$ cat src/rtl/cam_ctrl_pkg.sv
// cam_ctrl shared types: opcodes, FSM states, depth helper.
// Imported by cam_ctrl and cam_free_find.
package cam_ctrl_pkg;

  typedef enum logic [1:0] {
    OP_LOOKUP = 2'd0,
    OP_INSERT = 2'd1,
    OP_DELETE = 2'd2,
    OP_RSVD   = 2'd3
  } op_e;

  typedef enum logic [2:0] {
    ST_IDLE   = 3'd0,
    ST_SEARCH = 3'd1,
    ST_WAIT   = 3'd2,
    ST_DECIDE = 3'd3,
    ST_WRITE  = 3'd4,
    ST_RESP   = 3'd5
  } state_e;

  localparam logic [31:0] STAT_MAX = 32'hFFFF_FFFF;

  function automatic int unsigned depth_f(
    input int unsigned aw
  );
    return 32'd1 << aw;
  endfunction

endpackage

$ cat src/rtl/cam_free_find.sv
// Lowest-zero finder over the entry valid bitmap.
// free_valid is low when every entry is in use.
module cam_free_find
  import cam_ctrl_pkg::*;
#(
  parameter int ADDR_WIDTH = 5
) (
  input  logic [depth_f(ADDR_WIDTH)-1:0] valid_i,
  output logic                           free_valid,
  output logic [ADDR_WIDTH-1:0]          free_index
);

  localparam int DEPTH = depth_f(ADDR_WIDTH);

  // Scan high to low so the lowest free index wins.
  always_comb begin
    free_valid = 1'b0;
    free_index = '0;
    for (int i = DEPTH - 1; i >= 0; i--) begin
      if (!valid_i[i]) begin
        free_valid = 1'b1;
        free_index = ADDR_WIDTH'(i);
      end
    end
  end

endmodule

$ cat src/rtl/cam_ctrl.sv
// CAM request sequencer: lookup/insert/delete with victim choice.
// Optional hit/miss/evict counters under macro CAM_CTRL_STATS_EN.
module cam_ctrl
  import cam_ctrl_pkg::*;
#(
  parameter int WIDTH      = 32,
  parameter int ADDR_WIDTH = 5,
  parameter int SEARCH_LAT = 1
) (
  input  logic                  clk_i,
  input  logic                  rst_i,
  input  logic                  req_valid_i,
  output logic                  req_ready_o,
  input  logic [1:0]            req_op_i,
  input  logic [WIDTH-1:0]      req_key_i,
  output logic                  rsp_valid_o,
  input  logic                  rsp_ready_i,
  output logic                  rsp_hit_o,
  output logic [ADDR_WIDTH-1:0] rsp_index_o,
  output logic                  rsp_evict_o,
  output logic                  rsp_err_o,
  output logic                  cam_search_enable_o,
  output logic [WIDTH-1:0]      cam_search_data_o,
  input  logic                  cam_search_valid_i,
  input  logic [ADDR_WIDTH-1:0] cam_search_index_i,
  output logic                  cam_write_enable_o,
  output logic [ADDR_WIDTH-1:0] cam_write_index_o,
  output logic [WIDTH-1:0]      cam_write_data_o
`ifdef CAM_CTRL_STATS_EN
  ,
  input  logic                  stat_clr_i,
  output logic [31:0]           stat_hits_o,
  output logic [31:0]           stat_misses_o,
  output logic [31:0]           stat_evicts_o
`endif
);

  localparam int DEPTH = depth_f(ADDR_WIDTH);
  localparam logic [1:0] WAIT_INIT =
    (SEARCH_LAT > 1) ? 2'(SEARCH_LAT - 1) : 2'd0;

  state_e                  state_q, state_d;
  op_e                     op_q, op_d;
  logic [WIDTH-1:0]        key_q, key_d;
  logic [1:0]              wcnt_q, wcnt_d;
  logic                    raw_q, raw_d;
  logic [ADDR_WIDTH-1:0]   idx_q, idx_d;
  logic [DEPTH-1:0]        valid_q, valid_d;
  logic [ADDR_WIDTH-1:0]   rr_q, rr_d;
  logic [ADDR_WIDTH-1:0]   tgt_q, tgt_d;
  logic                    hit_q, hit_d;
  logic [ADDR_WIDTH-1:0]   ridx_q, ridx_d;
  logic                    evict_q, evict_d;
  logic                    err_q, err_d;

  logic                    hit_now;
  logic [ADDR_WIDTH-1:0]   ins_tgt;
  logic                    free_valid;
  logic [ADDR_WIDTH-1:0]   free_index;

  cam_free_find #(
    .ADDR_WIDTH (ADDR_WIDTH)
  ) u_free (
    .valid_i    (valid_q),
    .free_valid (free_valid),
    .free_index (free_index)
  );

  // A match only counts if the entry is still marked valid.
  assign hit_now = raw_q & valid_q[idx_q];

  assign rsp_valid_o = (state_q == ST_RESP);
  assign rsp_hit_o   = hit_q;
  assign rsp_index_o = ridx_q;
  assign rsp_evict_o = evict_q;
  assign rsp_err_o   = err_q;

  // Next-state, bookkeeping and CAM port drive.
  always_comb begin
    state_d = state_q;
    op_d    = op_q;
    key_d   = key_q;
    wcnt_d  = wcnt_q;
    raw_d   = raw_q;
    idx_d   = idx_q;
    valid_d = valid_q;
    rr_d    = rr_q;
    tgt_d   = tgt_q;
    hit_d   = hit_q;
    ridx_d  = ridx_q;
    evict_d = evict_q;
    err_d   = err_q;
    ins_tgt = '0;
    req_ready_o         = 1'b0;
    cam_search_enable_o = 1'b0;
    cam_search_data_o   = '0;
    cam_write_enable_o  = 1'b0;
    cam_write_index_o   = '0;
    cam_write_data_o    = '0;
    unique case (state_q)
      ST_IDLE: begin
        req_ready_o = 1'b1;
        if (req_valid_i) begin
          op_d    = op_e'(req_op_i);
          key_d   = req_key_i;
          hit_d   = 1'b0;
          ridx_d  = '0;
          evict_d = 1'b0;
          err_d   = 1'b0;
          if (op_e'(req_op_i) == OP_RSVD) begin
            err_d   = 1'b1;
            state_d = ST_RESP;
          end else begin
            state_d = ST_SEARCH;
          end
        end
      end
      ST_SEARCH: begin
        cam_search_enable_o = 1'b1;
        cam_search_data_o   = key_q;
        if (SEARCH_LAT == 0) begin
          raw_d   = cam_search_valid_i;
          idx_d   = cam_search_index_i;
          state_d = ST_DECIDE;
        end else begin
          wcnt_d  = WAIT_INIT;
          state_d = ST_WAIT;
        end
      end
      ST_WAIT: begin
        if (wcnt_q == 2'd0) begin
          raw_d   = cam_search_valid_i;
          idx_d   = cam_search_index_i;
          state_d = ST_DECIDE;
        end else begin
          wcnt_d = wcnt_q - 2'd1;
        end
      end
      ST_DECIDE: begin
        state_d = ST_RESP;
        unique case (op_q)
          OP_LOOKUP: begin
            hit_d  = hit_now;
            ridx_d = hit_now ? idx_q : '0;
          end
          OP_DELETE: begin
            hit_d  = hit_now;
            ridx_d = hit_now ? idx_q : '0;
            if (hit_now) valid_d[idx_q] = 1'b0;
          end
          OP_INSERT: begin
            if (raw_q) begin
              // Reuse the matching slot; stale ones get rewritten.
              ins_tgt = idx_q;
              hit_d   = hit_now;
              if (!hit_now) state_d = ST_WRITE;
            end else begin
              if (free_valid) begin
                ins_tgt = free_index;
              end else begin
                ins_tgt = rr_q;
                evict_d = 1'b1;
                rr_d    = rr_q + 1'b1;
              end
              state_d = ST_WRITE;
            end
            tgt_d            = ins_tgt;
            ridx_d           = ins_tgt;
            valid_d[ins_tgt] = 1'b1;
          end
          default: ;
        endcase
      end
      ST_WRITE: begin
        cam_write_enable_o = 1'b1;
        cam_write_index_o  = tgt_q;
        cam_write_data_o   = key_q;
        state_d            = ST_RESP;
      end
      ST_RESP: begin
        if (rsp_ready_i) state_d = ST_IDLE;
      end
      default: state_d = ST_IDLE;
    endcase
  end

  // State and bookkeeping registers, synchronous active-low reset.
  always_ff @(posedge clk_i) begin
    if (!rst_i) begin
      state_q <= ST_IDLE;
      op_q    <= OP_LOOKUP;
      key_q   <= '0;
      wcnt_q  <= '0;
      raw_q   <= 1'b0;
      idx_q   <= '0;
      valid_q <= '0;
      rr_q    <= '0;
      tgt_q   <= '0;
      hit_q   <= 1'b0;
      ridx_q  <= '0;
      evict_q <= 1'b0;
      err_q   <= 1'b0;
    end else begin
      state_q <= state_d;
      op_q    <= op_d;
      key_q   <= key_d;
      wcnt_q  <= wcnt_d;
      raw_q   <= raw_d;
      idx_q   <= idx_d;
      valid_q <= valid_d;
      rr_q    <= rr_d;
      tgt_q   <= tgt_d;
      hit_q   <= hit_d;
      ridx_q  <= ridx_d;
      evict_q <= evict_d;
      err_q   <= err_d;
    end
  end

`ifdef CAM_CTRL_STATS_EN
  logic [31:0] hits_q, hits_d;
  logic [31:0] miss_q, miss_d;
  logic [31:0] evic_q, evic_d;
  logic        is_decide;

  assign is_decide     = (state_q == ST_DECIDE);
  assign stat_hits_o   = hits_q;
  assign stat_misses_o = miss_q;
  assign stat_evicts_o = evic_q;

  // Saturating counters; clear takes priority over counting.
  always_comb begin
    hits_d = hits_q;
    miss_d = miss_q;
    evic_d = evic_q;
    if (stat_clr_i) begin
      hits_d = '0;
      miss_d = '0;
      evic_d = '0;
    end else if (is_decide) begin
      if (op_q == OP_LOOKUP) begin
        if (hit_now && hits_q != STAT_MAX)
          hits_d = hits_q + 32'd1;
        if (!hit_now && miss_q != STAT_MAX)
          miss_d = miss_q + 32'd1;
      end
      if (op_q == OP_INSERT && !raw_q &&
          !free_valid && evic_q != STAT_MAX)
        evic_d = evic_q + 32'd1;
    end
  end

  // Counter registers.
  always_ff @(posedge clk_i) begin
    if (!rst_i) begin
      hits_q <= '0;
      miss_q <= '0;
      evic_q <= '0;
    end else begin
      hits_q <= hits_d;
      miss_q <= miss_d;
      evic_q <= evic_d;
    end
  end
`endif

endmodule

$ cat config.mk
export PLATFORM = ihp-sg13g2
export DESIGN_NAME = cam_ctrl
export DESIGN_NICKNAME = d
export VERILOG_FILES = /design/src/rtl/cam_ctrl_pkg.sv /design/src/rtl/cam_free_find.sv /design/src/rtl/cam_ctrl.sv
export SDC_FILE = /design/constraint.sdc
export NUM_CORES = 1
export LEC_CHECK = 0
export BUFFER_PORTS_ARGS = -buffer_cell sg13g2_buf_1
export CAP_MARGIN = 0
export CELL_PAD_IN_SITES_DETAIL_PLACEMENT = 0
export CELL_PAD_IN_SITES_GLOBAL_PLACEMENT = 1
export CORE_ASPECT_RATIO = 1.5
export CORE_MARGIN = 22
export CORE_UTILIZATION = 47
export DETAILED_ROUTE_END_ITERATION = 8
export PLACE_DENSITY = 0.84
export SLEW_MARGIN = 25
export SYNTH_ARGS = -nofsm -noshare
export SYNTH_HDL_FRONTEND = slang
export SYNTH_SLANG_ARGS = --single-unit
$ cat constraint.sdc
create_clock -name clk_i -period 3.1 [get_ports clk_i]
set_input_delay 0.155 -clock clk_i [delete_from_list [all_inputs] [get_ports clk_i]]
set_output_delay 0.155 -clock clk_i [all_outputs]
set_load 0.03 [all_outputs]
Word-level counts from Yosys, hierarchy flattened

Index checks and enable logic that the tools add are counted.

Bits of input ports: 44
Word-level logic and storage cells: 167
Register bits: 95
Output and inout bits: 81

$lt $le $gt $ge: 4
Equal/unequal tests: 18
Reductions and logical operators: 19
Bitwise gates (word level): 6
Muxes and demuxes: 105
$add $sub $neg: 2

Operator list:

| kind                                                                                 | count |
|---|---|
| 5-bit 2-to-1 mux                                                                     | 39 |
| 32-bit 2-to-1 mux                                                                    | 3 |
| 32-bit case mux with 2 select lines                                                  | 1 |
| 1-bit 2-to-1 mux                                                                     | 45 |
| 32-bit AND                                                                           | 1 |
| 32-bit inverter                                                                      | 1 |
| 32-bit bitwise OR                                                                    | 1 |
| 5-bit case mux with 2 select lines                                                   | 2 |
| 3-bit 2-to-1 mux                                                                     | 6 |
| 3-bit case mux with 6 select lines                                                   | 1 |
| 2-bit inequality test (second input constant)                                        | 7 |
| 5-bit by 6-bit < comparator with 1-bit output (second input constant)                | 2 |
| 1-bit demux with 5-bit select                                                        | 2 |
| 5-bit by 1-bit greater-or-equal comparator with 1-bit output (second input constant) | 2 |
| 3-bit AND reduction                                                                  | 3 |
| 2-bit AND reduction                                                                  | 4 |
| 4-bit AND reduction                                                                  | 2 |
| 3-bit by 2-bit == test with 1-bit output (second input constant)                     | 2 |
| 3-bit == test (second input constant)                                                | 2 |
| 3-bit inequality test (second input constant)                                        | 2 |
| 1-bit case mux with 2 select lines                                                   | 3 |
| 2-bit nonzero test                                                                   | 3 |
| 5-bit by 1-bit adder with 5-bit output (second input constant)                       | 1 |
| 1-bit binary-select mux with 5-bit select                                            | 1 |
| other kinds (14)                                                                     | 18 |

Depth between registers and ports, before layout

Word-level depth: 42
Mapped depth: 11
Depth with buffers taken out: 7

By module

From an unflattened synthesis, not the netlist that was laid out.

Cell total of the unflattened synthesis: 738
Area total of the unflattened synthesis: 10,729.0 µm²

By module, submodules not included:

| module        | area each (µm²) | cells an instance | sequential area each (µm²) | instances |
|---|---|---|---|---|
| cam_ctrl      | 10,074.0        | 665               | 4,653.9                    | 1 |
| cam_free_find | 655.0           | 73                | 0.0                        | 1 |

Least setup slack after synthesis

No wires, ideal clock.

Path kind: register to register
Start point: reg valid_q[18]
End point: reg rr_q[4]
Data arrival time: 1.302 ns
Slack: 1.676 ns
Cell stages (with the launch flop): 10
Data required time: 2.978 ns
Path through: dfrbpq_1 > nand4_1 > nor4_2 > and3_1 > buf_8 > and3_1 > buf_1 > nand4_1 > xor2_1 > nor2_1

Longest elaborated chain between the ends: 21

Ends and longest elaborated chain:

| element                        | line                | source |
|---|---|---|
| start, declared                | cam_ctrl.sv:48      | `logic [DEPTH-1:0] valid_q, valid_d;` |
| start signal, assigned         | cam_ctrl.sv:210     | `valid_q <= valid_d;` |
| 1-bit 2-to-1 mux (19 in a row) | cam_free_find.sv:20 | `if (!valid_i[i]) begin` |
| 1-bit inverter (no line)       | n/a                 |  |
| 4-bit AND reduction (no line)  | n/a                 |  |
| end signal, assigned           | cam_ctrl.sv:211     | `rr_q <= rr_d;` |
| end, declared                  | cam_ctrl.sv:49      | `logic [ADDR_WIDTH-1:0] rr_q, rr_d;` |

Every way passes these cells.
A chain may end at the register's enable or synchronous reset.

Worst setup path in the final report

Start point: reg idx_q[0]
End point: reg valid_q[30]

Longest elaborated chain between the ends: 9
Elaborated cells between the ends (all ways): 23

Ends and longest elaborated chain:

| element                                                                                                                                                    | line            | source |
|---|---|---|
| start, declared                                                                                                                                            | cam_ctrl.sv:47  | `logic [ADDR_WIDTH-1:0] idx_q, idx_d;` |
| start signal, assigned                                                                                                                                     | cam_ctrl.sv:209 | `idx_q <= idx_d;` |
| 5-bit 2-to-1 mux                                                                                                                                           | cam_ctrl.sv:152 | `if (raw_q) begin` |
| 5-bit 2-to-1 mux                                                                                                                                           | cam_ctrl.sv:141 | `unique case (op_q)` |
| 5-bit 2-to-1 mux                                                                                                                                           | cam_ctrl.sv:100 | `unique case (state_q)` |
| 5-bit by 6-bit < comparator with 1-bit output (implied by the code) / 5-bit by 1-bit greater-or-equal comparator with 1-bit output (equally long branches) | cam_ctrl.sv:169 | `valid_d[ins_tgt] = 1'b1;` |
| 1-bit logical AND (implied by the code)                                                                                                                    | cam_ctrl.sv:169 |  |
| 1-bit 2-to-1 mux (implied by the code)                                                                                                                     | cam_ctrl.sv:169 |  |
| 1-bit demux with 5-bit select                                                                                                                              | cam_ctrl.sv:169 |  |
| 32-bit bitwise OR (no line)                                                                                                                                | n/a             |  |
| 32-bit case mux with 2 select lines                                                                                                                        | cam_ctrl.sv:141 |  |

Parallel ways exist; a longest one is shown, timed or not. The select of a mux whose other input is x is not followed.

==> PnR_summary.wiki <==
{| class="wikitable"
! Metric !! Value
|-
| Overall die width || 165 um
|-
| Failing checks || fanout limit
|-
| First DRT Iteration DRCs || 332
|-
| Required time of the worst setup path || 3270 ps
|-
| Area used by multi-input combinational logic || 5040 um^2
|-
| Worst voltage drop across the vdd grid || 14.1 mV
|-
| Number of cells on the worst hold path || 3
|-
| Synth Flop Type || dfrbpq_1
|-
| Total of max-cap violations || 0
|-
| Routed wirelength normalized by instance count || 26.8 um
|-
| Number of H-tree branching levels || 4
|-
| Kind of end point of the critical path || register
|-
| Synth-to-Final Area Change || 21.8%
|-
| Unique masters post-synth || 32
|-
| Latest clock arrival within the worst-skew pair || 290 ps
|-
| Fin Setup TNS || 0 ps
|-
| Crit path time final || 2090 ps
|-
| Hold path startpoint || req_key_i[3]
|-
| Synth area leader || dfrbpq_1
|-
| Most used standard cells in the synthesized netlist || and2_1 (104), dfrbpq_1 (95), nand2_1 (83)
|-
| Overall global routing resource usage || 9.12%
|-
| Dpl hpwl || 20700 um
|-
| Area share of the largest cell type after synthesis || 45.2%
|-
| R2r worst-path depth || 8
|-
| Count of cells resized by post-cts repair || 0
|-
| Cells after synthesis || 700
|-
| Sequential area share after synthesis || 45.2%
|-
| Area of all sequential standard cells || 4650 um^2
|-
| Hold buffer count at CTS || 0
|-
| Run status || complete, but fails checks
|-
| Standard-cell rows || 47
|-
| Avg Inst Size Synth || 14.7 um^2
|-
| Count of nets left with antenna violations after detail routing || 0
|-
| Diodes inserted || 0
|-
| Final setup vio count || 0
|-
| Critical Path Fanout Max || 8
|-
| Post-route clock period utilization || 67.3%
|-
| Final Non-Filler Cells || 932
|-
| Combined buffer and inverter count along the critical path || 1
|-
| TritonCTS buffer count || 17
|-
| Total wirelength of the detailed-routed design || 25000 um
|-
| Longest Clk Path Bufs || 2
|-
| Power density over the cells || 278 nW/um^2
|-
| FILL cells || 1202
|-
| DR pass1 iterations || 5
|-
| Clock Root Buffer || buf_8
|-
| Flop-to-flop setup slack || 1010 ps
|-
| Static leakage || 0.607 uW
|-
| Clock sink count || 95
|-
| Worst Setup Start Kind || register
|-
| Worst hold endpoint || key_q[3]
|-
| Initial Util || 48.1%
|-
| Global-route wire length before repair || 37800 um
|-
| Count of buffers from port buffering || 124
|-
| CORE AREA || 21400 um^2
|-
| Worst-path clk slew || 30 ps
|-
| Post-DR vias/cell || 5.98
|-
| Clock tree from TritonCTS || built
|-
| Origin of the critical flop-to-flop path || idx_q[0]
|-
| Top-Level Pins || 125
|-
| Number of register bits inferred by synthesis || 95
|-
| Most prevalent standard cell on the critical path || o21ai_1
|-
| Number of antenna violations at the first check in global routing || 0
|-
| Metal4 routed WL || 1670 um
|-
| Class of the most critical hold timing path || in -> reg
|-
| Die Height || 225 um
|-
| Delay-heaviest family, CP || simple AND/OR/NAND/NOR gates
|-
| Length of routed wiring on Metal2 || 12700 um
|-
| Vias after detailed routing || 5575
|-
| Number of global-route vias before repair || 5440
|-
| Share of post-route cells with drive strength above 1 || 2.47%
|-
| Top sig layer || Metal5
|-
| Peak Freq || 479 MHz
|-
| Start-to-end type of the worst setup path || reg -> reg
|-
| Critical path arrival || 2260 ps
|-
| Worst slew pin tran || 492 ps
|-
| # Taps || 0
|-
| Slew HR || 80.4%
|-
| Largest net degree at the start of global routing || 17
|-
| Clock skew || 5.47 ps
|-
| Largest cells by area after synthesis || dfrbpq_1 (45%), and2_1 (9.2%), nand3_1 (6.1%), o21ai_1 (5.9%), nand2_1 (5.9%)
|-
| Congestion Overflow GR || 0
|-
| Remaining routing DRC violations || 0
|-
| Worst path cell trace || buf_1, mux4_1, and4_1, a221oi_1, a21oi_1, nand3_1, o21ai_1, o21ai_1
|-
| Metal3 Routed Length || 10600 um
|-
| Most used standard cell by instance count after synthesis || and2_1
|-
| Die Outline Area || 37100 um^2
|-
| Finished Core Util || 58.5%
|-
| Post-synth design cell area || 10300 um^2
|-
| Max Transition Viols Final || 0
|-
| # nets final || 977
|-
| Crit path max-delay cell type || nand3_1
|-
| Total instance count after detailed placement || 914
|-
| Unrepaired setup endpoints after global routing || false
|-
| Critical Path Max Stage Delay || 390 ps
|-
| RD Place Congestion || 0.582
|-
| Total count of hold-check failures in the final report || 0
|-
| Synthesis warning total || 1
|-
| Pins over their fanout limit || 1
|-
| RR Endpoint || valid_q[30]
|-
| Post-CTS Repair Setup Buffers || 0
|}
==> placed cells by master (no fill, tap or decap), types with 5 or more instances in the layout <==
master	instances
a22oi_1	6
dfrbpq_1	95
nand2b_1	20
buf_16	16
or2_1	5
tiehi	95
nand3_1	69
mux2_1	9
a221oi_1	8
a21oi_1	57
nor2b_1	8
nor2_1	40
buf_1	173
and2_1	104
o21ai_1	67
mux4_1	8
nor3_1	11
nand2_1	83
inv_1	25
nand4_1	11
==> flip-flops by register name (all words and copies together), names as in the netlist <==
| register | flops |
|---|---|
| rsp_err_o | 1 |
| wcnt_q | 2 |
| rsp_index_o | 5 |
| tgt_q | 5 |
| valid_q | 32 |
| raw_q | 1 |
| op_q | 2 |
| idx_q | 5 |
| state_q | 3 |
| rsp_evict_o | 1 |
| rr_q | 5 |
| key_q | 32 |
| rsp_hit_o | 1 |
==> tightest hold or removal path: cells and delay by family <==
kind / cells / cell delay, ps
AO/OA/AOI/OAI: 1 / 50
buffers and inverters: 1 / 50
AND/OR/NAND/NOR: 1 / 30
==> report_power, final <==
part | switching (uW) | internal (uW)
sequential | 54.7 | 1780
combinational | 324 | 182
clock | 364 | 773
==> per-layer routing <==
metal / global-route usage (%) / vias to the layer above
Metal5: 0 / -
Metal4: 0.711 / 2
Metal3: 13.3 / 233
Metal2: 23.5 / 2513
Metal1: - / 2827
==> cells by family (layout without fill, tap and decap cells) <==
| family | after synthesis | after routing | share of synthesized area (%) |
|---|---|---|---|
| AND/OR/NAND/NOR | 364 | 364 | 30.7 |
| AO/OA/AOI/OAI | 140 | 140 | 13.0 |
| flip-flops | 95 | 95 | 45.2 |
| buffers and inverters | 77 | 215 | 5.64 |
| multiplexers | 17 | 17 | 4.55 |
| XOR/XNOR | 6 | 6 | 0.847 |
| other | 1 | 95 | 0.0706 |
==> how the worst max path moves through the flow <==
stage / start / end / slack, ps / cells after the start
CTS: state_q[1] / cam_search_data_o[20] / 1020 / 8
global route: state_q[0] / cam_search_data_o[20] / 860 / 8
detailed placement: idx_q[0] / valid_q[18] / 1030 / 8
floorplan: valid_q[18] / rr_q[4] / 1680 / 9
global placement: idx_q[0] / valid_q[16] / 1020 / 8
finish: idx_q[0] / valid_q[30] / 1010 / 8
==> stage by stage <==
step                      total power [uW]  cell area (um^2)  hold WS, ps  setup slack (ps)
after floorplan                       2210             11000          264              1680
after global placement                2340             11800          283              1020
after detailed placement              2350             11800          286              1030
after CTS                             3500             12500         9.35              1020
after global routing                  3610             12500         15.6               857
final                                 3480             12500         34.0              1010
==> final cells by class <==
type / instances / area share [%]
inverters: 24 / 1.04
clock inverters: 1 / 0.0434
clock buffers: 17 / 5.98
flip-flops and latches: 95 / 37.1
multi-input cells: 527 / 40.3
tie cells: 95 / 5.50
repair buffers: 173 / 10.0
Note: power is estimated with default switching activity, not from simulation.
